This run uses the IHP SG13G2 PDK with a modified .lib file. The gates' delay, capacitance and power values were changed, so the results differ from those of the original IHP SG13G2. The other PDK files (.lef, .gds, wire RC) are unchanged.

`src/rtl/functions_pkg.sv`:
```
// Shared elaboration-time helper functions.
package functions_pkg;

  function automatic int clog2(input int value);
    int result;
    result = 0;
    while ((1 << result) < value) result++;
    return result;
  endfunction

endpackage

```
`src/rtl/settings_pkg.sv`:
```
// Default sizing and state encoding for the variable-window moving average.
package settings_pkg;
  import functions_pkg::*;

  localparam int MAX_WINDOW  = 64;
  localparam int DATA_SIZE   = 16;
  localparam int WINDOW_SIZE = clog2(MAX_WINDOW);
  localparam int FULL_SIZE   = DATA_SIZE + WINDOW_SIZE;

  typedef enum logic {
    FILL = 1'b0,
    RUN  = 1'b1
  } ma_state_t;

endpackage

```
`src/rtl/ma_delay_line.sv`:
```
// Circular sample history: writes each accepted sample and returns, one cycle
// later, the sample accepted 2**window_log2 samples earlier.
module ma_delay_line
  import functions_pkg::*;
#(
  parameter int MAX_WINDOW = 64,
  parameter int DATA_SIZE  = 16
) (
  input  logic                                    clk,
  input  logic                                    reset,
  input  logic                                    wr_en,
  input  logic signed [DATA_SIZE-1:0]             wr_data,
  input  logic [clog2(clog2(MAX_WINDOW)+1)-1:0]   window_log2,
  output logic signed [DATA_SIZE-1:0]             rd_data
);

  localparam int AW = clog2(MAX_WINDOW);

  logic signed [DATA_SIZE-1:0] mem [MAX_WINDOW];
  logic [AW-1:0]               wr_ptr;
  logic [AW-1:0]               rd_addr;
  logic [AW:0]                 span;

  // A full-depth window (span == MAX_WINDOW) reads the slot about to be
  // overwritten, which still holds the oldest sample.
  always_comb begin
    span    = (AW+1)'(1) << window_log2;
    rd_addr = wr_ptr - span[AW-1:0];
  end

  always_ff @(posedge clk) begin
    if (reset) begin
      wr_ptr <= '0;
    end else if (wr_en) begin
      wr_ptr <= wr_ptr + AW'(1);
    end
  end

  always_ff @(posedge clk) begin
    if (wr_en) begin
      mem[wr_ptr] <= wr_data;
      rd_data     <= mem[rd_addr];
    end
  end

endmodule

```
`src/rtl/moving_average_var.sv`:
```
// Moving average over a runtime-selectable power-of-two window, two-cycle
// latency, one sample per cycle, full-precision running sum.
module moving_average_var
  import functions_pkg::*;
#(
  parameter int MAX_WINDOW = settings_pkg::MAX_WINDOW,
  parameter int DATA_SIZE  = settings_pkg::DATA_SIZE
) (
  input  logic                                          clk,
  input  logic                                          reset,
  input  logic                                          clear,
  input  logic [clog2(clog2(MAX_WINDOW)+1)-1:0]         window_log2,
  input  logic                                          in_valid,
  input  logic signed [DATA_SIZE-1:0]                   in_data,
  output logic                                          out_valid,
  output logic signed [DATA_SIZE-1:0]                   out_avg,
  output logic signed [DATA_SIZE+clog2(MAX_WINDOW)-1:0] out_sum,
  output logic                                          out_filled
);
  import settings_pkg::ma_state_t;
  import settings_pkg::FILL;
  import settings_pkg::RUN;

  localparam int WINDOW_SIZE = clog2(MAX_WINDOW);
  localparam int FULL_SIZE   = DATA_SIZE + WINDOW_SIZE;
  localparam int WL_W        = clog2(WINDOW_SIZE + 1);
  localparam int CNT_W       = WINDOW_SIZE + 1;
  localparam logic [WL_W-1:0] WL_MAX = WL_W'(WINDOW_SIZE);

  function automatic logic signed [FULL_SIZE-1:0] sext(input logic signed [DATA_SIZE-1:0] x);
    return {{WINDOW_SIZE{x[DATA_SIZE-1]}}, x};
  endfunction

  // Arithmetic shift floors toward minus infinity; in RUN the quotient always fits.
  function automatic logic signed [DATA_SIZE-1:0] floor_avg(input logic signed [FULL_SIZE-1:0] s,
                                                            input logic [WL_W-1:0] sh);
    logic signed [FULL_SIZE-1:0] q;
    q = s >>> sh;
    return q[DATA_SIZE-1:0];
  endfunction

  ma_state_t                   state, state_nxt;
  logic                        accept, restart, sub;
  logic [WL_W-1:0]             wl_req, active_wl;
  logic                        active_vld;
  logic [CNT_W-1:0]            cnt, cnt_base, cnt_nxt, span;

  logic                        vld_p0, sub_p0, restart_p0, filled_p0;
  logic signed [DATA_SIZE-1:0] x_p0, old_p0;
  logic [WL_W-1:0]             wl_p0;

  logic signed [FULL_SIZE-1:0] acc_p1, acc_nxt;

  // ---- stage 0: window selection, fill tracking, history access ----
  always_comb begin
    accept   = in_valid && !clear;
    wl_req   = (window_log2 > WL_MAX) ? WL_MAX : window_log2;
    span     = CNT_W'(1) << wl_req;
    restart  = !active_vld || (wl_req != active_wl);
    cnt_base = restart ? '0 : cnt;
    sub      = !restart && (state == RUN);
    cnt_nxt  = (cnt_base == span) ? cnt_base : cnt_base + CNT_W'(1);
    state_nxt = state;
    if (accept) begin
      state_nxt = (cnt_nxt == span) ? RUN : FILL;
    end
    if (clear) begin
      state_nxt = FILL;
    end
  end

  always_ff @(posedge clk) begin
    if (reset) begin
      state <= FILL;
    end else begin
      state <= state_nxt;
    end
  end

  always_ff @(posedge clk) begin
    if (reset) begin
      cnt        <= '0;
      active_vld <= 1'b0;
      active_wl  <= '0;
      vld_p0     <= 1'b0;
    end else if (clear) begin
      cnt    <= '0;
      vld_p0 <= 1'b0;
    end else begin
      vld_p0 <= accept;
      if (accept) begin
        cnt        <= cnt_nxt;
        active_vld <= 1'b1;
        active_wl  <= wl_req;
      end
    end
  end

  always_ff @(posedge clk) begin
    if (accept) begin
      x_p0       <= in_data;
      sub_p0     <= sub;
      restart_p0 <= restart;
      filled_p0  <= (cnt_nxt == span);
      wl_p0      <= wl_req;
    end
  end

  ma_delay_line #(
    .MAX_WINDOW (MAX_WINDOW),
    .DATA_SIZE  (DATA_SIZE)
  ) u_delay (
    .clk         (clk),
    .reset       (reset),
    .wr_en       (accept),
    .wr_data     (in_data),
    .window_log2 (wl_req),
    .rd_data     (old_p0)
  );

  // ---- stage 1: accumulate and register outputs ----
  always_comb begin
    acc_nxt = (restart_p0 ? '0 : acc_p1) + sext(x_p0) - (sub_p0 ? sext(old_p0) : '0);
  end

  always_ff @(posedge clk) begin
    if (reset) begin
      acc_p1     <= '0;
      out_valid  <= 1'b0;
      out_sum    <= '0;
      out_avg    <= '0;
      out_filled <= 1'b0;
    end else if (clear) begin
      acc_p1    <= '0;
      out_valid <= 1'b0;
    end else begin
      out_valid <= vld_p0;
      if (vld_p0) begin
        acc_p1     <= acc_nxt;
        out_sum    <= acc_nxt;
        out_avg    <= floor_avg(acc_nxt, wl_p0);
        out_filled <= filled_p0;
      end
    end
  end

endmodule

```
`config.mk`:
```
export PLATFORM = ihp-sg13g2
export DESIGN_NAME = moving_average_var
export DESIGN_NICKNAME = d
export VERILOG_FILES = /design/src/rtl/functions_pkg.sv /design/src/rtl/settings_pkg.sv /design/src/rtl/ma_delay_line.sv /design/src/rtl/moving_average_var.sv
export SDC_FILE = /design/constraint.sdc
export NUM_CORES = 1
export LEC_CHECK = 0
export BUFFER_PORTS_ARGS = -buffer_cell sg13g2_buf_2
export CORE_UTILIZATION = 40
export DETAILED_ROUTE_END_ITERATION = 16
export LIB_FILES = /design/modified/sg13g2_stdcell_typ_1p20V_25C.lib
export PLACE_DENSITY = 0.53
export SLEW_MARGIN = 20
export SYNTH_ARGS = -nofsm -noshare
export SYNTH_HDL_FRONTEND = slang
export SYNTH_SLANG_ARGS = --single-unit
export TNS_END_PERCENT = 30
```
`constraint.sdc`:
```
create_clock -name clk -period 1.83 [get_ports clk]
set_clock_uncertainty 0.05 [all_clocks]
set_input_delay 0.183 -clock clk [delete_from_list [all_inputs] [get_ports clk]]
set_output_delay 0.183 -clock clk [all_outputs]
set_load 0.05 [all_outputs]
```
`ihp-sg13g2_excerpts/config.mk`:
```
# Some lines of ihp-sg13g2/config.mk
# A value set with ?= is a default, which the design's own settings replace.
export DONT_USE_CELLS += \
sg13g2_lgcp_1 \
sg13g2_sighold \
sg13g2_slgcp_1 \
sg13g2_dfrbp_2
export IO_PLACER_V ?= Metal2
export IO_PLACER_H ?= Metal3
export MIN_ROUTING_LAYER    ?= Metal2
export MAX_ROUTING_LAYER    ?= Metal5
```
`ihp-sg13g2_excerpts/tech.lef`:
```
# Some lines of ihp-sg13g2/lef/sg13g2_tech.lef
LAYER Metal2
  TYPE ROUTING ;
  DIRECTION VERTICAL ;
  PITCH 0.48 ;
  WIDTH 0.20 ;
END Metal2
LAYER Metal3
  TYPE ROUTING ;
  DIRECTION HORIZONTAL ;
  PITCH 0.42 ;
  WIDTH 0.20 ;
END Metal3
LAYER Metal4
  TYPE ROUTING ;
  DIRECTION VERTICAL ;
  PITCH 0.48 ;
  WIDTH 0.20 ;
END Metal4
LAYER Metal5
  TYPE ROUTING ;
  DIRECTION HORIZONTAL ;
  PITCH 0.42 ;
  WIDTH 0.20 ;
END Metal5
# Some lines of ihp-sg13g2/lef/sg13g2_stdcell.lef
SITE CoreSite
  CLASS CORE ;
  SIZE 0.48 BY 3.78 ;
END CoreSite
```
`ihp-sg13g2_excerpts/setRC.tcl`:
```
# Some lines of ihp-sg13g2/setRC.tcl
# Resistance in kohm and capacitance in pF, per um of wire. Final timing uses extracted values instead.
set_layer_rc -layer Metal2 -resistance 2.53519E-03 -capacitance 1.69121E-04
set_layer_rc -layer Metal3 -resistance 1.54329E-03 -capacitance 1.82832E-04
set_layer_rc -layer Metal4 -resistance 6.31424E-04 -capacitance 1.66454E-04
set_layer_rc -layer Metal5 -resistance 6.84051E-04 -capacitance 8.57431E-05
set_wire_rc -signal -resistance 2.07259E-03 -capacitance 1.73072E-04
set_wire_rc -clock -resistance 2.48603E-03 -capacitance 1.44812E-04
```
`ihp-sg13g2_excerpts/modified/cells.lib`:
```
/* modified .lib: these are not the original PDK's values */
/* An excerpt, not the whole library; the values are the modified ones that the flow read. Cells:
   for some kinds of gate, the type with the most total area after synthesis (run 1). It also covers
   part of the worst setup path after synthesis (run 1). Delay tables are given for some arcs of
   that path, cut to the rows and columns near its slews and loads. Of an arc's conditions, only
   those that set its delay on the path are kept. Further tables are examples, with their first few
   index points only. Other cells, attributes and tables are omitted. */
/* /design/modified/sg13g2_stdcell_typ_1p20V_25C.lib (modified) */
library (sg13g2_stdcell_typ_1p20V_25C) {
  delay_model : table_lookup;
  capacitive_load_unit (1,pf);
  leakage_power_unit : "1pW";
  time_unit : "1ns";
  voltage_unit : "1V";
  nom_voltage : 1.2;
  power_lut_template (POWER_7x7ds1) {
    variable_1 : input_transition_time;
    variable_2 : total_output_net_capacitance;
  }
  lu_table_template (TIMING_DELAY_7x7ds1) {
    variable_1 : input_net_transition;
    variable_2 : total_output_net_capacitance;
  }
  power_lut_template (passive_POWER_7x1ds1) {
    variable_1 : input_transition_time;
  }
  cell (sg13g2_a21oi_1) {
    area : 9.072;
    cell_leakage_power : 108.753;
    pin (Y) {
      direction : "output";
      function : "!((A1*A2)+B1)";
    }
    pin (A1) {
      direction : "input";
      capacitance : 0.00274267;
    }
    pin (A2) {
      direction : "input";
      capacitance : 0.00277504;
    }
    pin (B1) {
      direction : "input";
      capacitance : 0.00261924;
    }
  }
  cell (sg13g2_a221oi_1) {
    area : 14.5152;
    pin (Y) {
      direction : "output";
      function : "!((A1*A2)+(B1*B2)+C1)";
      timing () {
        related_pin : "A2";
        timing_sense : negative_unate;
        timing_type : combinational;
        when : "(A1 * B1 * !B2 * !C1)";
        cell_rise (TIMING_DELAY_7x7ds1) {
          index_1 ("0.0186, 0.0966, 0.174");
          index_2 ("0.001, 0.0234");
          values ( \
            "0.0984554, 0.264172", \
            "0.123577, 0.290336", \
            "0.140643, 0.309774" \
          );
        }
      }
    }
    pin (A1) {
      direction : "input";
      capacitance : 0.00269956;
    }
    pin (A2) {
      direction : "input";
      capacitance : 0.00273225;
    }
    pin (B1) {
      direction : "input";
      capacitance : 0.00266132;
    }
    pin (B2) {
      direction : "input";
      capacitance : 0.00274874;
    }
    pin (C1) {
      direction : "input";
      capacitance : 0.00259887;
    }
  }
  cell (sg13g2_and2_1) {
    area : 9.072;
    cell_leakage_power : 138.986;
    pin (X) {
      direction : "output";
      function : "(A*B)";
      timing () {
        related_pin : "A";
        timing_sense : positive_unate;
        timing_type : combinational;
        cell_fall (TIMING_DELAY_7x7ds1) {
          index_1 ("0.0186, 0.0966");
          index_2 ("0.001, 0.0234");
          values ( \
            "0.0535615, 0.106683", \
            "0.0854406, 0.139887" \
          );
        }
      }
    }
    pin (A) {
      direction : "input";
      capacitance : 0.00266969;
    }
    pin (B) {
      direction : "input";
      capacitance : 0.00266293;
    }
  }
  cell (sg13g2_buf_1) {
    area : 7.2576;
    cell_leakage_power : 92.6663;
    pin (X) {
      direction : "output";
      function : "A";
      internal_power () {
        related_pin : "A";
        rise_power (POWER_7x7ds1) {
          index_1 ("0.0186, 0.0966, 0.174");
          index_2 ("0.001, 0.0234, 0.039");
          values ( \
            "0.00434296, 0.00465456, 0.00464656", \
            "0.00413672, 0.00439212, 0.00445049", \
            "0.00416559, 0.00435295, 0.0043595" \
          );
        }
      }
    }
    pin (A) {
      direction : "input";
      capacitance : 0.00242183;
    }
  }
  cell (sg13g2_buf_8) {
    area : 23.5872;
    pin (X) {
      direction : "output";
      function : "A";
      timing () {
        related_pin : "A";
        timing_sense : positive_unate;
        timing_type : combinational;
        cell_fall (TIMING_DELAY_7x7ds1) {
          index_1 ("0.0186, 0.0966");
          index_2 ("0.001, 0.1872, 0.312");
          values ( \
            "0.0504326, 0.102867, 0.131442", \
            "0.0801584, 0.133561, 0.162183" \
          );
        }
      }
    }
    pin (A) {
      direction : "input";
      capacitance : 0.00916538;
    }
  }
  cell (sg13g2_dfrbpq_1) {
    area : 48.9888;
    cell_leakage_power : 862.772;
    pin (Q) {
      direction : "output";
      function : "IQ";
      timing () {
        related_pin : "CLK";
        timing_sense : non_unate;
        timing_type : rising_edge;
        cell_fall (TIMING_DELAY_7x7ds1) {
          index_1 ("0.0186, 0.0966");
          index_2 ("0.001, 0.0234");
          values ( \
            "0.114171, 0.154747", \
            "0.142002, 0.182671" \
          );
        }
      }
    }
    pin (CLK) {
      direction : "input";
      capacitance : 0.00360058;
      internal_power () {
        rise_power (passive_POWER_7x1ds1) {
          index_1 ("0.0186, 0.0966, 0.174");
          values ( \
            "0.00706995, 0.00682272, 0.00683962" \
          );
        }
      }
    }
    pin (D) {
      direction : "input";
      capacitance : 0.00184551;
    }
    pin (RESET_B) {
      direction : "input";
      capacitance : 0.00661266;
    }
    ff (IQ,IQN) {
      clear : "RESET_B'";
      clocked_on : "CLK";
      next_state : "D";
    }
  }
  cell (sg13g2_inv_1) {
    area : 5.4432;
    cell_leakage_power : 87.5744;
    pin (Y) {
      direction : "output";
      function : "!(A)";
      timing () {
        related_pin : "A";
        timing_sense : negative_unate;
        timing_type : combinational;
        cell_rise (TIMING_DELAY_7x7ds1) {
          index_1 ("0.0186, 0.0966");
          index_2 ("0.001, 0.0234");
          values ( \
            "0.0162461, 0.0670686", \
            "0.0314684, 0.100629" \
          );
        }
      }
    }
    pin (A) {
      direction : "input";
      capacitance : 0.00321154;
    }
  }
  cell (sg13g2_mux2_1) {
    area : 18.144;
    cell_leakage_power : 219.242;
    pin (X) {
      direction : "output";
      function : "(!S*A0)+(S*A1)";
      internal_power () {
        related_pin : "S";
        rise_power (POWER_7x7ds1) {
          index_1 ("0.0186, 0.0966");
          index_2 ("0.001, 0.0234, 0.039");
          values ( \
            "0.00889523, 0.00926822, 0.00929517", \
            "0.00880572, 0.0091598, 0.00921703" \
          );
        }
      }
    }
    pin (A0) {
      direction : "input";
      capacitance : 0.00378155;
    }
    pin (A1) {
      direction : "input";
      capacitance : 0.00392307;
    }
    pin (S) {
      direction : "input";
      capacitance : 0.00686842;
    }
  }
  cell (sg13g2_mux4_1) {
    area : 38.1024;
    pin (X) {
      direction : "output";
      function : "(A0*(!S0*!S1))+(A1*(S0*!S1))+(A2*(!S0*S1))+(A3*(S0*S1))";
      timing () {
        related_pin : "A2";
        timing_sense : positive_unate;
        timing_type : combinational;
        cell_rise (TIMING_DELAY_7x7ds1) {
          index_1 ("0.0186, 0.0966, 0.174");
          index_2 ("0.001, 0.0234, 0.039");
          values ( \
            "0.0769338, 0.120466, 0.144836", \
            "0.095249, 0.138832, 0.163206", \
            "0.110528, 0.154658, 0.179087" \
          );
        }
      }
    }
    pin (A0) {
      direction : "input";
      capacitance : 0.00378406;
    }
    pin (A1) {
      direction : "input";
      capacitance : 0.00375325;
    }
    pin (A2) {
      direction : "input";
      capacitance : 0.00378223;
    }
    pin (A3) {
      direction : "input";
      capacitance : 0.00386622;
    }
    pin (S0) {
      direction : "input";
      capacitance : 0.0112183;
    }
    pin (S1) {
      direction : "input";
      capacitance : 0.00682455;
    }
  }
  cell (sg13g2_nand2_1) {
    area : 7.2576;
    cell_leakage_power : 74.746;
    pin (Y) {
      direction : "output";
      function : "!(A*B)";
    }
    pin (A) {
      direction : "input";
      capacitance : 0.00300137;
    }
    pin (B) {
      direction : "input";
      capacitance : 0.00309724;
    }
  }
  cell (sg13g2_nand3_1) {
    area : 9.072;
    pin (Y) {
      direction : "output";
      function : "!(A*B*C)";
      timing () {
        related_pin : "C";
        timing_sense : negative_unate;
        timing_type : combinational;
        cell_fall (TIMING_DELAY_7x7ds1) {
          index_1 ("0.0186, 0.0966, 0.174");
          index_2 ("0.001, 0.0234");
          values ( \
            "0.0314331, 0.105882", \
            "0.0455911, 0.12307", \
            "0.054939, 0.137601" \
          );
        }
      }
    }
    pin (A) {
      direction : "input";
      capacitance : 0.00299496;
    }
    pin (B) {
      direction : "input";
      capacitance : 0.00312987;
    }
    pin (C) {
      direction : "input";
      capacitance : 0.00309834;
    }
  }
  cell (sg13g2_nor2_1) {
    area : 7.2576;
    cell_leakage_power : 115.264;
    pin (Y) {
      direction : "output";
      function : "!(A+B)";
      timing () {
        related_pin : "A";
        timing_sense : negative_unate;
        timing_type : combinational;
        cell_rise (TIMING_DELAY_7x7ds1) {
          index_1 ("0.0186, 0.0966");
          index_2 ("0.001, 0.0234, 0.039");
          values ( \
            "0.0243298, 0.100292, 0.152364", \
            "0.0380541, 0.118343, 0.17059" \
          );
        }
      }
    }
    pin (A) {
      direction : "input";
      capacitance : 0.00270621;
    }
    pin (B) {
      direction : "input";
      capacitance : 0.00259796;
    }
  }
  cell (sg13g2_o21ai_1) {
    area : 9.072;
    cell_leakage_power : 160.833;
    pin (Y) {
      direction : "output";
      function : "!((A1+A2)*B1)";
      timing () {
        related_pin : "A1";
        timing_sense : negative_unate;
        timing_type : combinational;
        cell_rise (TIMING_DELAY_7x7ds1) {
          index_1 ("0.0186, 0.0966");
          index_2 ("0.001, 0.0234");
          values ( \
            "0.0387681, 0.129704", \
            "0.055302, 0.148499" \
          );
        }
      }
    }
    pin (A1) {
      direction : "input";
      capacitance : 0.00445045;
    }
    pin (A2) {
      direction : "input";
      capacitance : 0.00440959;
    }
    pin (B1) {
      direction : "input";
      capacitance : 0.00423671;
    }
  }
  cell (sg13g2_or2_1) {
    area : 9.072;
    cell_leakage_power : 203.364;
    pin (X) {
      direction : "output";
      function : "(A+B)";
    }
    pin (A) {
      direction : "input";
      capacitance : 0.00306125;
    }
    pin (B) {
      direction : "input";
      capacitance : 0.00284843;
    }
  }
  cell (sg13g2_or2_2) {
    area : 10.8864;
    pin (X) {
      direction : "output";
      function : "(A+B)";
      timing () {
        related_pin : "A";
        timing_sense : positive_unate;
        timing_type : combinational;
        cell_rise (TIMING_DELAY_7x7ds1) {
          index_1 ("0.0966, 0.174, 0.3294");
          index_2 ("0.001, 0.0468, 0.078");
          values ( \
            "0.0713605, 0.11913, 0.14793", \
            "0.0900913, 0.139275, 0.168028", \
            "0.117431, 0.169318, 0.197953" \
          );
        }
      }
    }
    pin (A) {
      direction : "input";
      capacitance : 0.00304555;
    }
    pin (B) {
      direction : "input";
      capacitance : 0.0028317;
    }
  }
  cell (sg13g2_tiehi) {
    area : 7.2576;
    cell_leakage_power : 75.4859;
    pin (L_HI) {
      direction : "output";
      function : "1";
    }
  }
  cell (sg13g2_xnor2_1) {
    area : 14.5152;
    cell_leakage_power : 319.418;
    pin (Y) {
      direction : "output";
      function : "!(A^B)";
    }
    pin (A) {
      direction : "input";
      capacitance : 0.00528448;
    }
    pin (B) {
      direction : "input";
      capacitance : 0.00478301;
    }
  }
  cell (sg13g2_xor2_1) {
    area : 14.5152;
    pin (X) {
      direction : "output";
      function : "(A^B)";
      timing () {
        related_pin : "A";
        timing_sense : positive_unate;
        timing_type : combinational;
        when : "!B";
        cell_rise (TIMING_DELAY_7x7ds1) {
          index_1 ("0.0186, 0.0966");
          index_2 ("0.001, 0.0234");
          values ( \
            "0.0402278, 0.115158", \
            "0.0608731, 0.135424" \
          );
        }
      }
    }
    pin (A) {
      direction : "input";
      capacitance : 0.00540055;
    }
    pin (B) {
      direction : "input";
      capacitance : 0.00482747;
    }
  }
}
```
# results with the modified .lib
The excerpt's cells in the synthesized netlist (run 1)
{"cell_type": "dfrbpq_1", "count": 1143, "total_area_um2": 55994.2}
{"cell_type": "mux2_1", "count": 1062, "total_area_um2": 19268.9}
{"cell_type": "mux4_1", "count": 346, "total_area_um2": 13183.4}
{"cell_type": "buf_1", "count": 444, "total_area_um2": 3222.4}
{"cell_type": "nor2_1", "count": 201, "total_area_um2": 1458.8}
{"cell_type": "nand2_1", "count": 139, "total_area_um2": 1008.8}
{"cell_type": "a21oi_1", "count": 108, "total_area_um2": 979.8}
{"cell_type": "xnor2_1", "count": 61, "total_area_um2": 885.4}
{"cell_type": "o21ai_1", "count": 81, "total_area_um2": 734.8}
{"cell_type": "a221oi_1", "count": 32, "total_area_um2": 464.5}
{"cell_type": "xor2_1", "count": 25, "total_area_um2": 362.9}
{"cell_type": "nand3_1", "count": 35, "total_area_um2": 317.5}
{"cell_type": "and2_1", "count": 33, "total_area_um2": 299.4}
{"cell_type": "or2_1", "count": 21, "total_area_um2": 190.5}
{"cell_type": "buf_8", "count": 8, "total_area_um2": 188.7}
{"cell_type": "inv_1", "count": 33, "total_area_um2": 179.6}
{"cell_type": "or2_2", "count": 1, "total_area_um2": 10.9}
{"cell_type": "tiehi", "count": 1, "total_area_um2": 7.3}
{"cell_type": "other types (19)", "count": 284, "total_area_um2": 2949.1}
{"cell_type": "total", "count": 4058, "total_area_um2": 101706.9}

Cell delays on the worst setup path before layout (run 1)
OpenSTA, ideal clock, no wires.
{"block": "synth_launch", "path_type": "register to register", "launch_clk_at_ns": 0.0000}
{"cell_type": "dfrbpq_1", "arc": "CLK->Q", "edge_in_out": "rise->fall", "input_transition_ns": 0.0000, "output_load_pF": 0.0090, "cell_delay_ns": 0.1220, "t_out_ns": 0.1220}
{"cell_type": "buf_8", "arc": "A->X", "edge_in_out": "fall->fall", "input_transition_ns": 0.0277, "output_load_pF": 0.0170, "cell_delay_ns": 0.0584, "t_out_ns": 0.1805}
{"cell_type": "and2_1", "arc": "A->X", "edge_in_out": "fall->fall", "input_transition_ns": 0.0179, "output_load_pF": 0.0038, "cell_delay_ns": 0.0599, "t_out_ns": 0.2404}
{"cell_type": "buf_4", "arc": "A->X", "edge_in_out": "fall->fall", "input_transition_ns": 0.0226, "output_load_pF": 0.0091, "cell_delay_ns": 0.0560, "t_out_ns": 0.2963}
{"cell_type": "a221oi_1", "arc": "B1->Y", "edge_in_out": "fall->rise", "input_transition_ns": 0.0179, "output_load_pF": 0.0059, "cell_delay_ns": 0.1153, "t_out_ns": 0.4116}
{"cell_type": "a21o_2", "arc": "A2->X", "edge_in_out": "rise->rise", "input_transition_ns": 0.1182, "output_load_pF": 0.0032, "cell_delay_ns": 0.1121, "t_out_ns": 0.5238}
{"cell_type": "nand3_1", "arc": "C->Y", "edge_in_out": "rise->fall", "input_transition_ns": 0.0227, "output_load_pF": 0.0027, "cell_delay_ns": 0.0378, "t_out_ns": 0.5616}
{"cell_type": "a221oi_1", "arc": "A2->Y", "edge_in_out": "fall->rise", "input_transition_ns": 0.0293, "output_load_pF": 0.0093, "cell_delay_ns": 0.1635, "t_out_ns": 0.7251}
{"cell_type": "buf_8", "arc": "A->X", "edge_in_out": "rise->rise", "input_transition_ns": 0.1535, "output_load_pF": 0.0320, "cell_delay_ns": 0.0995, "t_out_ns": 0.8246}
{"cell_type": "a221oi_1", "arc": "A1->Y", "edge_in_out": "rise->fall", "input_transition_ns": 0.0283, "output_load_pF": 0.0038, "cell_delay_ns": 0.0568, "t_out_ns": 0.8813}
{"cell_type": "buf_4", "arc": "A->X", "edge_in_out": "fall->fall", "input_transition_ns": 0.0586, "output_load_pF": 0.0162, "cell_delay_ns": 0.0738, "t_out_ns": 0.9551}
{"cell_type": "a221oi_1", "arc": "A2->Y", "edge_in_out": "fall->rise", "input_transition_ns": 0.0230, "output_load_pF": 0.0076, "cell_delay_ns": 0.1487, "t_out_ns": 1.1038}
{"cell_type": "or2_2", "arc": "A->X", "edge_in_out": "rise->rise", "input_transition_ns": 0.1359, "output_load_pF": 0.0108, "cell_delay_ns": 0.0912, "t_out_ns": 1.1950}
{"cell_type": "xor2_1", "arc": "A->X", "edge_in_out": "rise->rise", "input_transition_ns": 0.0266, "output_load_pF": 0.0149, "cell_delay_ns": 0.0887, "t_out_ns": 1.2838}
{"cell_type": "mux4_1", "arc": "A2->X", "edge_in_out": "rise->rise", "input_transition_ns": 0.0840, "output_load_pF": 0.0090, "cell_delay_ns": 0.1078, "t_out_ns": 1.3916}
{"cell_type": "nand2_2", "arc": "B->Y", "edge_in_out": "rise->fall", "input_transition_ns": 0.0322, "output_load_pF": 0.0027, "cell_delay_ns": 0.0228, "t_out_ns": 1.4144}
{"cell_type": "a221oi_1", "arc": "B1->Y", "edge_in_out": "fall->rise", "input_transition_ns": 0.0124, "output_load_pF": 0.0018, "cell_delay_ns": 0.0836, "t_out_ns": 1.4980}
{"block": "synth_path_end", "arrival_ns": 1.4980, "required_ns": 1.6804, "slack_ns": 0.1824}

# results with the modified .lib
==> results of run 1 <==
## final cells by class
| class | count | area, um2 |
|---|---|---|
| clock buffers | 208 | 9400 |
| fillers | 13700 | 131000 |
| inverters | 33 | 180 |
| multi-input cells | 2367 | 41500 |
| flip-flops and latches | 1143 | 56000 |
| tie cells | 1143 | 8300 |
| repair buffers | 728 | 6940 |
## how the worst max path moves through the flow
stage,endpoint,slack [ns],cells after the start
2_1_floorplan,out_avg[10],0.18,16
3_3_place_gp,out_avg[10],0.02,17
3_5_place_dp,out_avg[12],-0.03,15
4_1_cts,out_avg[12],0.006,15
5_1_grt,out_avg[10],-0.04,14
6_report,out_avg[10],0.05,14
## timing repair
item / CTS / global route
resized for setup: 1 / 19
setup buffers: 0 / 16
endpoints found under the setup margin: 4 / 28
pin swaps: 0 / 13
endpoints found under the hold margin: 68 / 0
hold buffers: 16 / 0
gates cloned: 0 / 0
## routing by layer
metal / vias up / global-route usage (%) / wire length, um
Metal1: 17900 / - / -
Metal2: 15800 / 21.0 / 107000
Metal3: 316 / 16.2 / 100000
Metal4: 2 / 0.0325 / 2400
Metal5: - / 0 / 50
## sequential cells by signal, summed over array words and instances (netlist names), 3 cells and up
register and cells:
x_p0 16, acc_p1 22, u_delay.rd_data 16, u_delay.wr_ptr 6
active_wl 3, cnt 7, out_sum 22, u_delay.mem 1024
out_avg 16, wl_p0 3
## power groups by stage
stage / Combinational (W) / Clock [W] / Sequential, W
2_1_floorplan: 0.00420 / 0 / 0.0224
3_3_place_gp: 0.00544 / 0 / 0.0224
3_5_place_dp: 0.00544 / 0 / 0.0224
4_1_cts: 0.00547 / 0.0219 / 0.0223
5_1_grt: 0.00592 / 0.0228 / 0.0223
6_report: 0.00550 / 0.0217 / 0.0223
## layout by cell type (no fill, tap or decap), drive strengths merged, types with 13 or more instances in the layout
cell type    netlist  layout
or2               22      22
inv               33      33
a22oi             29      29
tiehi              1    1143
nand2b            23      23
buf              514     920
dfrbpq          1143    1143
nor2b             54      54
a21oi            109     109
nand3b            15      15
nand2            140     140
a221oi            32      32
nor4              17      17
xor2              25      25
xnor2             61      61
mux4             346     346
and2              33      33
nand3             35      35
mux2            1062    1062
a21o              19      19
nand4             13      13
nor2             201     201
dlygate4sd3        0      16
o21ai             81      81
nor3              30      30
## metrics by stage
stage / power, W / hold slack, ns / setup TNS, ns / instances / worst slack (ns)
floorplan: 0.0266 / 0.133 / 0 / 5200 / 0.182
global placement: 0.0279 / 0.149 / 0 / 5382 / 0.0179
detailed placement: 0.0279 / 0.148 / -0.0970 / 5382 / -0.0312
CTS: 0.0496 / 0.00655 / 0 / 5606 / 0.00636
global route: 0.0511 / 0.00820 / -0.0852 / 5622 / -0.0415
finish: 0.0495 / 0.0679 / 0 / 5622 / 0.0508
## kinds of logic after synthesis
family / Yosys count / share of synthesized area (%)
muxes: 1408 / 31.9
DFF: 1143 / 55.1
and+or+nand+nor: 603 / 4.98
buffers and inverters: 547 / 4.12
AOI/OAI and AO/OA: 270 / 2.71
xor gates and xnor gates: 86 / 1.23
other: 1 / 0.00714
==> results.py, run 1 <==
metrics = {
    "outcome": {
        "outcome": "complete, but fails checks",
        "violations": "max-fanout violations",
    },
    "synthesis": {
        "synth_ff_type": "dfrbpq_1",
        "synthCells": 4058,
        "synthTopCellsByCount": "1143 x dfrbpq_1, 1062 x mux2_1, 444 x buf_1, 346 x mux4_1, 201 x nor2_1",
        "ys_types": 37,
        "yosys_register_bits": 1143,
        "synth_top_cells_by_area": "dfrbpq_1 55%, mux2_1 19%, mux4_1 13%, buf_1 3.2%, nor2_1 1.4%",
        "syn_area_per_cell_um2": 25.1,
        "seq_area_frac_synth_pct": 55.1,
        "ys_warn_count": 1,
        "synth_most_common_cell": "dfrbpq_1",
        "yosysTopAreaCellShare_pct": 55.1,
        "yosys.area.top_type": "dfrbpq_1",
        "synth_area_mm2": 0.102,
    },
    "setup_path": {
        "r2r_cells": 14,
        "r2r_slack_ns": 0.05,
        "cp_slowest_cell": "a221oi_1",
        "critPathMaxStageDelay_ns": 0.18,
        "crit_fanout": 6,
        "worstSetupStartpointType": "flip-flop",
        "critPathKind": "flip-flop to flip-flop",
        "worstPathCellList": "and2_1 -> a221oi_1 -> a21o_2 -> nand3_1 -> a221oi_1 -> buf_2 -> a221oi_1 -> buf_1 -> a221oi_1 -> or2_2 -> xor2_1 -> mux4_1 -> nand2_2 -> a221oi_1",
        "crit_required_ns": 2.02,
        "arrival_ns": 1.97,
        "critPathCaptureType": "flip-flop",
        "startpoint": "sub_p0",
        "reg2reg_from": "sub_p0",
        "critical-path-top-delay-family": "compound AO/OA/AOI/OAI gates",
        "cpMostUsedCell": "a221oi_1",
        "rr_endpoint": "out_avg[10]",
        "worst-path-buf-inv": 2,
    },
    "pwr": {
        "combPwrFrac_pct": 11.1,
        "p_switching_w": 0.0123,
        "power_leakage_nw": 11500,
        "ir_worst_vdd_mv": 20.7,
        "p_per_area_mw_per_mm2": 404,
        "intPower_w": 0.0372,
        "power_frac_clock_pct": 43.8,
        "power_switching_share_pct": 24.8,
        "seq_power_share_pct": 45.1,
    },
    "global_route": {
        "antenna_found_initial": 7,
        "grt_pass1_vias": 37400,
        "grt_pass1_wl_um": 305000,
        "grt-ovfl-total": 0,
        "grt_max_degree": 17,
        "grtUsageTotal_pct": 9.24,
    },
    "cts": {
        "cts-buffers-inserted": 192,
        "cts_tree": "done",
        "clk_latency_ns": 0.35,
        "htree_levels": 5,
        "clockBufferDepth": 4,
        "cts-root-buf": "buf_16",
        "clk_pin_slew_ns": 0.02,
        "cts_num_sinks": 1143,
    },
    "floorplan": {
        "io_pins": 63,
        "row_count": 133,
        "die_x_um": 539,
        "die-height_um": 539,
        "die-area_mm2": 0.291,
        "taps": 0,
        "core_area_mm2": 0.253,
        "initial_utilization_pct": 40.2,
    },
    "hold_path": {
        "hold_class": "input pin to flip-flop",
        "holdPathStages": 2,
        "worstHoldStart": "in_data[13]",
        "hold_end": "u_delay.mem[33][13]",
    },
    "placed_design": {
        "io_buffers": 62,
        "hpwl_um": 161000,
        "gp_congestion": 0.450,
        "place_area_mm2": 0.113,
    },
    "cells_and_area": {
        "nets": 5631,
        "antenna_cells": 0,
        "drive_gt1_share_pct": 9.28,
        "fin_util_pct": 48.3,
        "design_area_mm2": 0.122,
        "area_growth_pct": 20.3,
    },
    "sta": {
        "finalSetupViolations": 0,
        "max_freq_mhz": 562,
        "drv_fanout": 1,
        "hold_violations": 0,
        "worst_pin_slew_ns": 0.340,
        "min_period_ns": 1.78,
        "slew_viol_final": 0,
        "timing.final.crit_share_pct": 97.2,
        "relSlewSlack_pct": 86.4,
    },
    "routing": {
        "wl_um": 210000,
        "vias": 34000,
        "dr.pass1.iters": 5,
        "wire_per_inst_um": 37.4,
        "viasPerCell": 6.06,
        "drc": 0,
        "ant_nets": 0,
        "drt_iter0_markers": 1453,
    },
    "job": {
        "cap_violations": 0,
    },
}
(Power assumes the default switching activity.)
==> run 2, diff against run 1 <==
Settings changed: BUFFER_PORTS_ARGS -buffer_cell sg13g2_buf_2 to -buffer_cell sg13g2_buf_4.
# results with the modified .lib
==> results.py, run 2 (synthesis results as in run 1) <==
metrics = {
    "outcome": {
        "outcome": "complete, but fails checks",
        "violations": "max-fanout violations",
    },
    "sta": {
        "finalSetupViolations": 0,
        "max_freq_mhz": 571,
        "hold_violations": 0,
        "worst_pin_slew_ns": 0.408,
        "rsz0062_at_grt": "true",
        "slew_viol_final": 0,
        "relSlewSlack_pct": 83.7,
        "drv_fanout": 1,
        "timing.final.crit_share_pct": 95.7,
        "min_period_ns": 1.75,
        "whs_ns": 0.153,
    },
    "cts": {
        "cts_tree": "done",
        "cts-root-buf": "buf_16",
        "htree_levels": 5,
        "cts_num_sinks": 1143,
        "clk_pin_slew_ns": 0.02,
        "clockBufferDepth": 4,
        "cts-buffers-inserted": 192,
        "clk_latency_ns": 0.34,
    },
    "setup_path": {
        "cpMostUsedCell": "a221oi_1",
        "critPathMaxStageDelay_ns": 0.16,
        "cp_slowest_cell": "a221oi_1",
        "worstSetupStartpointType": "flip-flop",
        "arrival_ns": 1.94,
        "reg2reg_from": "acc_p1[1]",
        "startpoint": "acc_p1[1]",
        "critPathCaptureType": "flip-flop",
        "worst-path-buf-inv": 4,
        "crit_required_ns": 2.01,
        "worstPathCellList": "buf_1 -> nand2_2 -> a221oi_1 -> a21o_2 -> nand3_1 -> a221oi_1 -> buf_2 -> buf_1 -> a221oi_1 -> buf_2 -> a221oi_1 -> or2_2 -> xor2_1 -> mux4_1 -> nand2_2 -> a221oi_1",
        "critPathKind": "flip-flop to flip-flop",
        "crit_fanout": 6,
        "critical-path-top-delay-family": "compound AO/OA/AOI/OAI gates",
    },
    "pwr": {
        "intPower_w": 0.0372,
        "combPwrFrac_pct": 11.3,
        "p_switching_w": 0.0122,
        "power_leakage_nw": 11500,
        "power_switching_share_pct": 24.7,
        "p_per_area_mw_per_mm2": 403,
        "ir_worst_vdd_mv": 11.0,
        "seq_power_share_pct": 45.1,
        "power_frac_clock_pct": 43.7,
    },
    "floorplan": {
        "die-height_um": 539,
        "initial_utilization_pct": 40.2,
        "io_pins": 63,
        "die_x_um": 539,
        "die-area_mm2": 0.291,
        "row_count": 133,
        "core_area_mm2": 0.253,
        "taps": 0,
    },
    "routing": {
        "wl_metal4_um": 1860,
        "viasPerCell": 6.04,
        "dr.pass1.iters": 4,
        "ant_nets": 0,
        "wl_um": 209000,
        "drc": 0,
        "drt_iter0_markers": 1299,
        "metal3_wirelength_um": 103000,
        "wire_per_inst_um": 37.2,
        "vias": 33900,
        "wl_metal2_um": 104000,
    },
    "cells_and_area": {
        "drive_gt1_share_pct": 9.51,
        "antenna_cells": 0,
        "instances_no_fill": 5607,
        "largest_reg_flops": 1024,
        "layout_commonest_cell": "tiehi",
        "mostFrequentLayoutCells": "1143 x tiehi, 1140 x dfrbpq_1, 1062 x mux2_1",
        "regMostFlops": "u_delay.mem",
        "reg_top3": "u_delay.mem: 1024 flops, acc_p1: 22 flops, out_sum: 22 flops",
        "area_growth_pct": 20.7,
        "nets": 5616,
    },
    "placed_design": {
        "io_buffers": 62,
        "hpwl_um": 159000,
        "post-place-cells": 5346,
        "gp_congestion": 0.456,
    },
    "global_route": {
        "grt_pass1_vias": 37500,
        "grt_max_degree": 17,
        "grtUsageTotal_pct": 9.20,
        "grt-ovfl-total": 0,
        "grt_pass1_wl_um": 304000,
        "antenna_found_initial": 7,
    },
    "job": {
        "cap_violations": 0,
    },
    "hold_path": {
        "hold_class": "flip-flop to flip-flop",
        "worstHoldStart": "out_avg[1]",
    },
}
==> run 2: final timing paths <==
check,end,slack (ns),cells after the start
setup / recovery,out_avg[10],0.08,16
hold / removal,out_avg[1],0.15,2
setup reg to reg,out_avg[10],0.08,16
hold reg to reg,out_avg[1],0.15,2
==> run 2: tightest hold or removal path: cells and delay by family (launching register included) <==
kind / cells / cell delay, ns
compound gates: 1 / 0.02
flops: 1 / 0.13
simple gates: 1 / 0.03
==> run 2: area by class of cell <==
cell class,count,area (um2)
Fill cell,13700,130000
Multi-Input combinational cell,2367,41600
Tie cell,1143,8300
Clock buffer,208,9400
Inverter,33,180
Timing Repair Buffer,713,7320
Sequential cell,1143,56000
==> run 2: repair_timing <==
item | CTS | global route
setup buffers | 0 | 31
pin swaps | 1 | 27
gates resized for setup | 1 | 29
setup endpoints to repair | 2 | 25
endpoints found under the hold margin | 129 | 0
hold buffers | 22 | 0
==> run 2: per-layer routing <==
layer / GRT usage, % / vias to the layer above / part of all wire, %
Metal1: - / 17900 / -
Metal2: 20.4 / 15700 / 50
Metal3: 16.6 / 239 / 49
Metal4: 0.0663 / 2 / 0.89
Metal5: 0 / - / 0.00096
==> run 2: through the flow <==
stage          setup TNS [ns]  util (%)  area [um2]  setup slack [ns]  total power [W]
2_1_floorplan               0         -      110000             0.182           0.0266
3_3_place_gp                0      44.5      113000            0.0220           0.0279
3_5_place_dp          -0.0156      44.5      113000           -0.0124           0.0279
4_1_cts                     0      48.4      122000           0.00250           0.0496
5_1_grt                -0.147      48.5      123000           -0.0410           0.0511
6_report                    0      48.5      123000            0.0778           0.0495
==> run 2: power groups by stage <==
stage               Sequential [W]  Clock (W)  Combinational, W
floorplan                   0.0224          0           0.00420
global placement            0.0224          0           0.00544
detailed placement          0.0224          0           0.00545
CTS                         0.0223     0.0219           0.00549
global route                0.0223     0.0228           0.00599
finish                      0.0223     0.0216           0.00558
==> run 3, diff against run 2 <==
Settings changed: BUFFER_PORTS_ARGS -buffer_cell sg13g2_buf_4 to not set, DONT_BUFFER_PORTS set to 1, PLACE_DENSITY 0.53 to 0.52.
# results with the modified .lib
==> results.py, run 3 (synthesis results as in run 1) <==
metrics = {
    "global_route": {
        "busiest_layer": "Metal2",
        "grtUsageTotal_pct": 9.59,
        "grtUsagemetal3_pct": 17.2,
        "grt_pass1_vias": 36400,
        "metal4_usage_pct": 0.0282,
        "grt_use_metal2_pct": 21.5,
        "grt_max_degree": 64,
        "grt_pass1_wl_um": 311000,
        "antenna_found_initial": 20,
        "grt-ovfl-total": 0,
    },
    "floorplan": {
        "taps": 0,
        "die_x_um": 539,
        "io_pins": 63,
        "initial_utilization_pct": 40.2,
        "die-height_um": 539,
        "die-area_mm2": 0.291,
        "core_area_mm2": 0.253,
        "row_count": 133,
    },
    "pwr": {
        "power_leakage_nw": 11600,
        "p_per_area_mw_per_mm2": 407,
        "ir_worst_vdd_mv": 10.0,
    },
    "setup_path": {
        "reg2reg_from": "sub_p0",
        "startpoint": "sub_p0",
        "critPathCaptureType": "flip-flop",
        "worstSetupStartpointType": "flip-flop",
        "crit_fanout": 8,
        "crit_required_ns": 2.02,
        "arrival_ns": 1.93,
        "critPathKind": "flip-flop to flip-flop",
    },
    "cts": {
        "clockBufferDepth": 4,
        "cts-buffers-inserted": 192,
        "clk_pin_slew_ns": 0.02,
        "cts-root-buf": "buf_16",
        "cts_tree": "done",
        "clk_latency_ns": 0.35,
        "htree_levels": 5,
        "cts_num_sinks": 1143,
    },
    "routing": {
        "viasPerCell": 6.13,
        "wire_per_inst_um": 41.1,
        "drt_iter0_markers": 1478,
        "drc": 0,
        "ant_nets": 0,
        "vias": 34200,
        "dr.pass1.iters": 5,
        "wl_um": 229000,
    },
    "cells_and_area": {
        "drive_gt1_share_pct": 7.48,
        "nFillCells": 13700,
        "reg_top3": "u_delay.mem: 1024 flops, acc_p1: 22 flops, out_sum: 22 flops",
        "area_growth_pct": 19.9,
        "layout_commonest_cell": "tiehi",
        "nets": 5567,
        "largest_reg_flops": 1024,
        "instances_no_fill": 5577,
        "mostFrequentLayoutCells": "1143 x tiehi, 1142 x dfrbpq_1, 1062 x mux2_1",
        "multi_input_area_mm2": 0.0416,
        "regMostFlops": "u_delay.mem",
        "seq_area_mm2": 0.0560,
    },
    "placed_design": {
        "gp_congestion": 0.440,
        "hpwl_um": 148000,
        "io_buffers": 0,
        "place_ws_ns": 0.0223,
        "post-place-cells": 5098,
    },
    "hold_path": {
        "worstHoldStart": "window_log2[1]",
        "hold_class": "input pin to flip-flop",
    },
    "sta": {
        "worst_pin_slew_ns": 0.447,
        "finalWorstSetupSlack_ns": 0.0888,
        "finalSetupViolations": 0,
        "timing.final.crit_share_pct": 95.1,
        "slew_viol_final": 0,
        "hold_violations": 0,
        "min_period_ns": 1.74,
        "max_freq_mhz": 574,
        "relSlewSlack_pct": 82.2,
        "drv_fanout": 1,
    },
    "outcome": {
        "violations": "max-fanout violations",
        "outcome": "complete, but fails checks",
    },
    "job": {
        "cap_violations": 0,
    },
}
run 3: cell count changes in the layout (fill, tap and decap cells not counted), moves of 3 or more:
cell           delta
dlygate4sd3_1    +25
a21oi_2           -4
buf_2            -20
buf_4            -70
and2_1            +3
antennanp        +19
and2_2            -3
a21oi_1           +4
buf_1            +30
buf_8            -14
run 3: worst paths after layout:
check	endpoint	slack [ns]	cells after the start
worst min register to register	u_delay.mem[47][1]	0.16	1
worst max register to register	out_avg[10]	0.09	15
worst min-delay path	filled_p0	0.10	7
worst max-delay path	out_avg[10]	0.09	15
run 3: area by class of cell:
class	count	share of cell area, %
Clock buffer	208	7.71
Sequential cell	1143	45.9
Timing Repair Buffer	664	5.26
Tie cell	1143	6.80
Multi-Input combinational cell	2367	34.1
Antenna cell	19	0.0848
Inverter	33	0.147
run 3: what timing repair did:
item                       in CTS  in global routing
gates resized for setup         0                 20
setup buffers                   0                 26
hold endpoints to repair      821                  0
setup endpoints to repair       0                 19
hold buffers                   47                  0
run 3: metal layers:
layer   vias up  wire, um
Metal5        -       364
Metal1    17800         -
Metal2    15800    113000
Metal3      434    112000
Metal4       54      3260
run 3: per-stage QoR:
step | TNS (ns) | hold slack (ns) | total power (W) | util (%) | cell area [um2]
6_report | 0 | 0.100 | 0.0497 | 48.2 | 122000
5_1_grt | -0.0940 | 0.0314 | 0.0512 | 48.2 | 122000
4_1_cts | 0 | 0.00768 | 0.0496 | 47.5 | 120000
3_5_place_dp | 0 | 0.158 | 0.0274 | 43.5 | 110000
3_3_place_gp | 0 | 0.155 | 0.0274 | 43.5 | 110000
2_1_floorplan | 0 | 0.133 | 0.0266 | - | 110000
run 3: power breakdown:
part	internal [W]	total (W)	switching, W
clock	0.0126	0.0218	0.00922
sequential	0.0221	0.0224	0.000294
combinational	0.00255	0.00551	0.00295
total	0.0372	0.0497	0.0125
run 3: worst max-delay path, cell delays in order (launching register included):
cell and delay [ns]:
dfrbpq_1 0.15, buf_8 0.07, buf_8 0.06, buf_4 0.08, nand2_1 0.05, xnor2_1 0.06
xnor2_1 0.15, xor2_1 0.10, and4_2 0.21, o21ai_1 0.07, a221oi_1 0.11, or2_2 0.10
xor2_1 0.12, mux4_1 0.13, nand2_2 0.03, a221oi_1 0.10
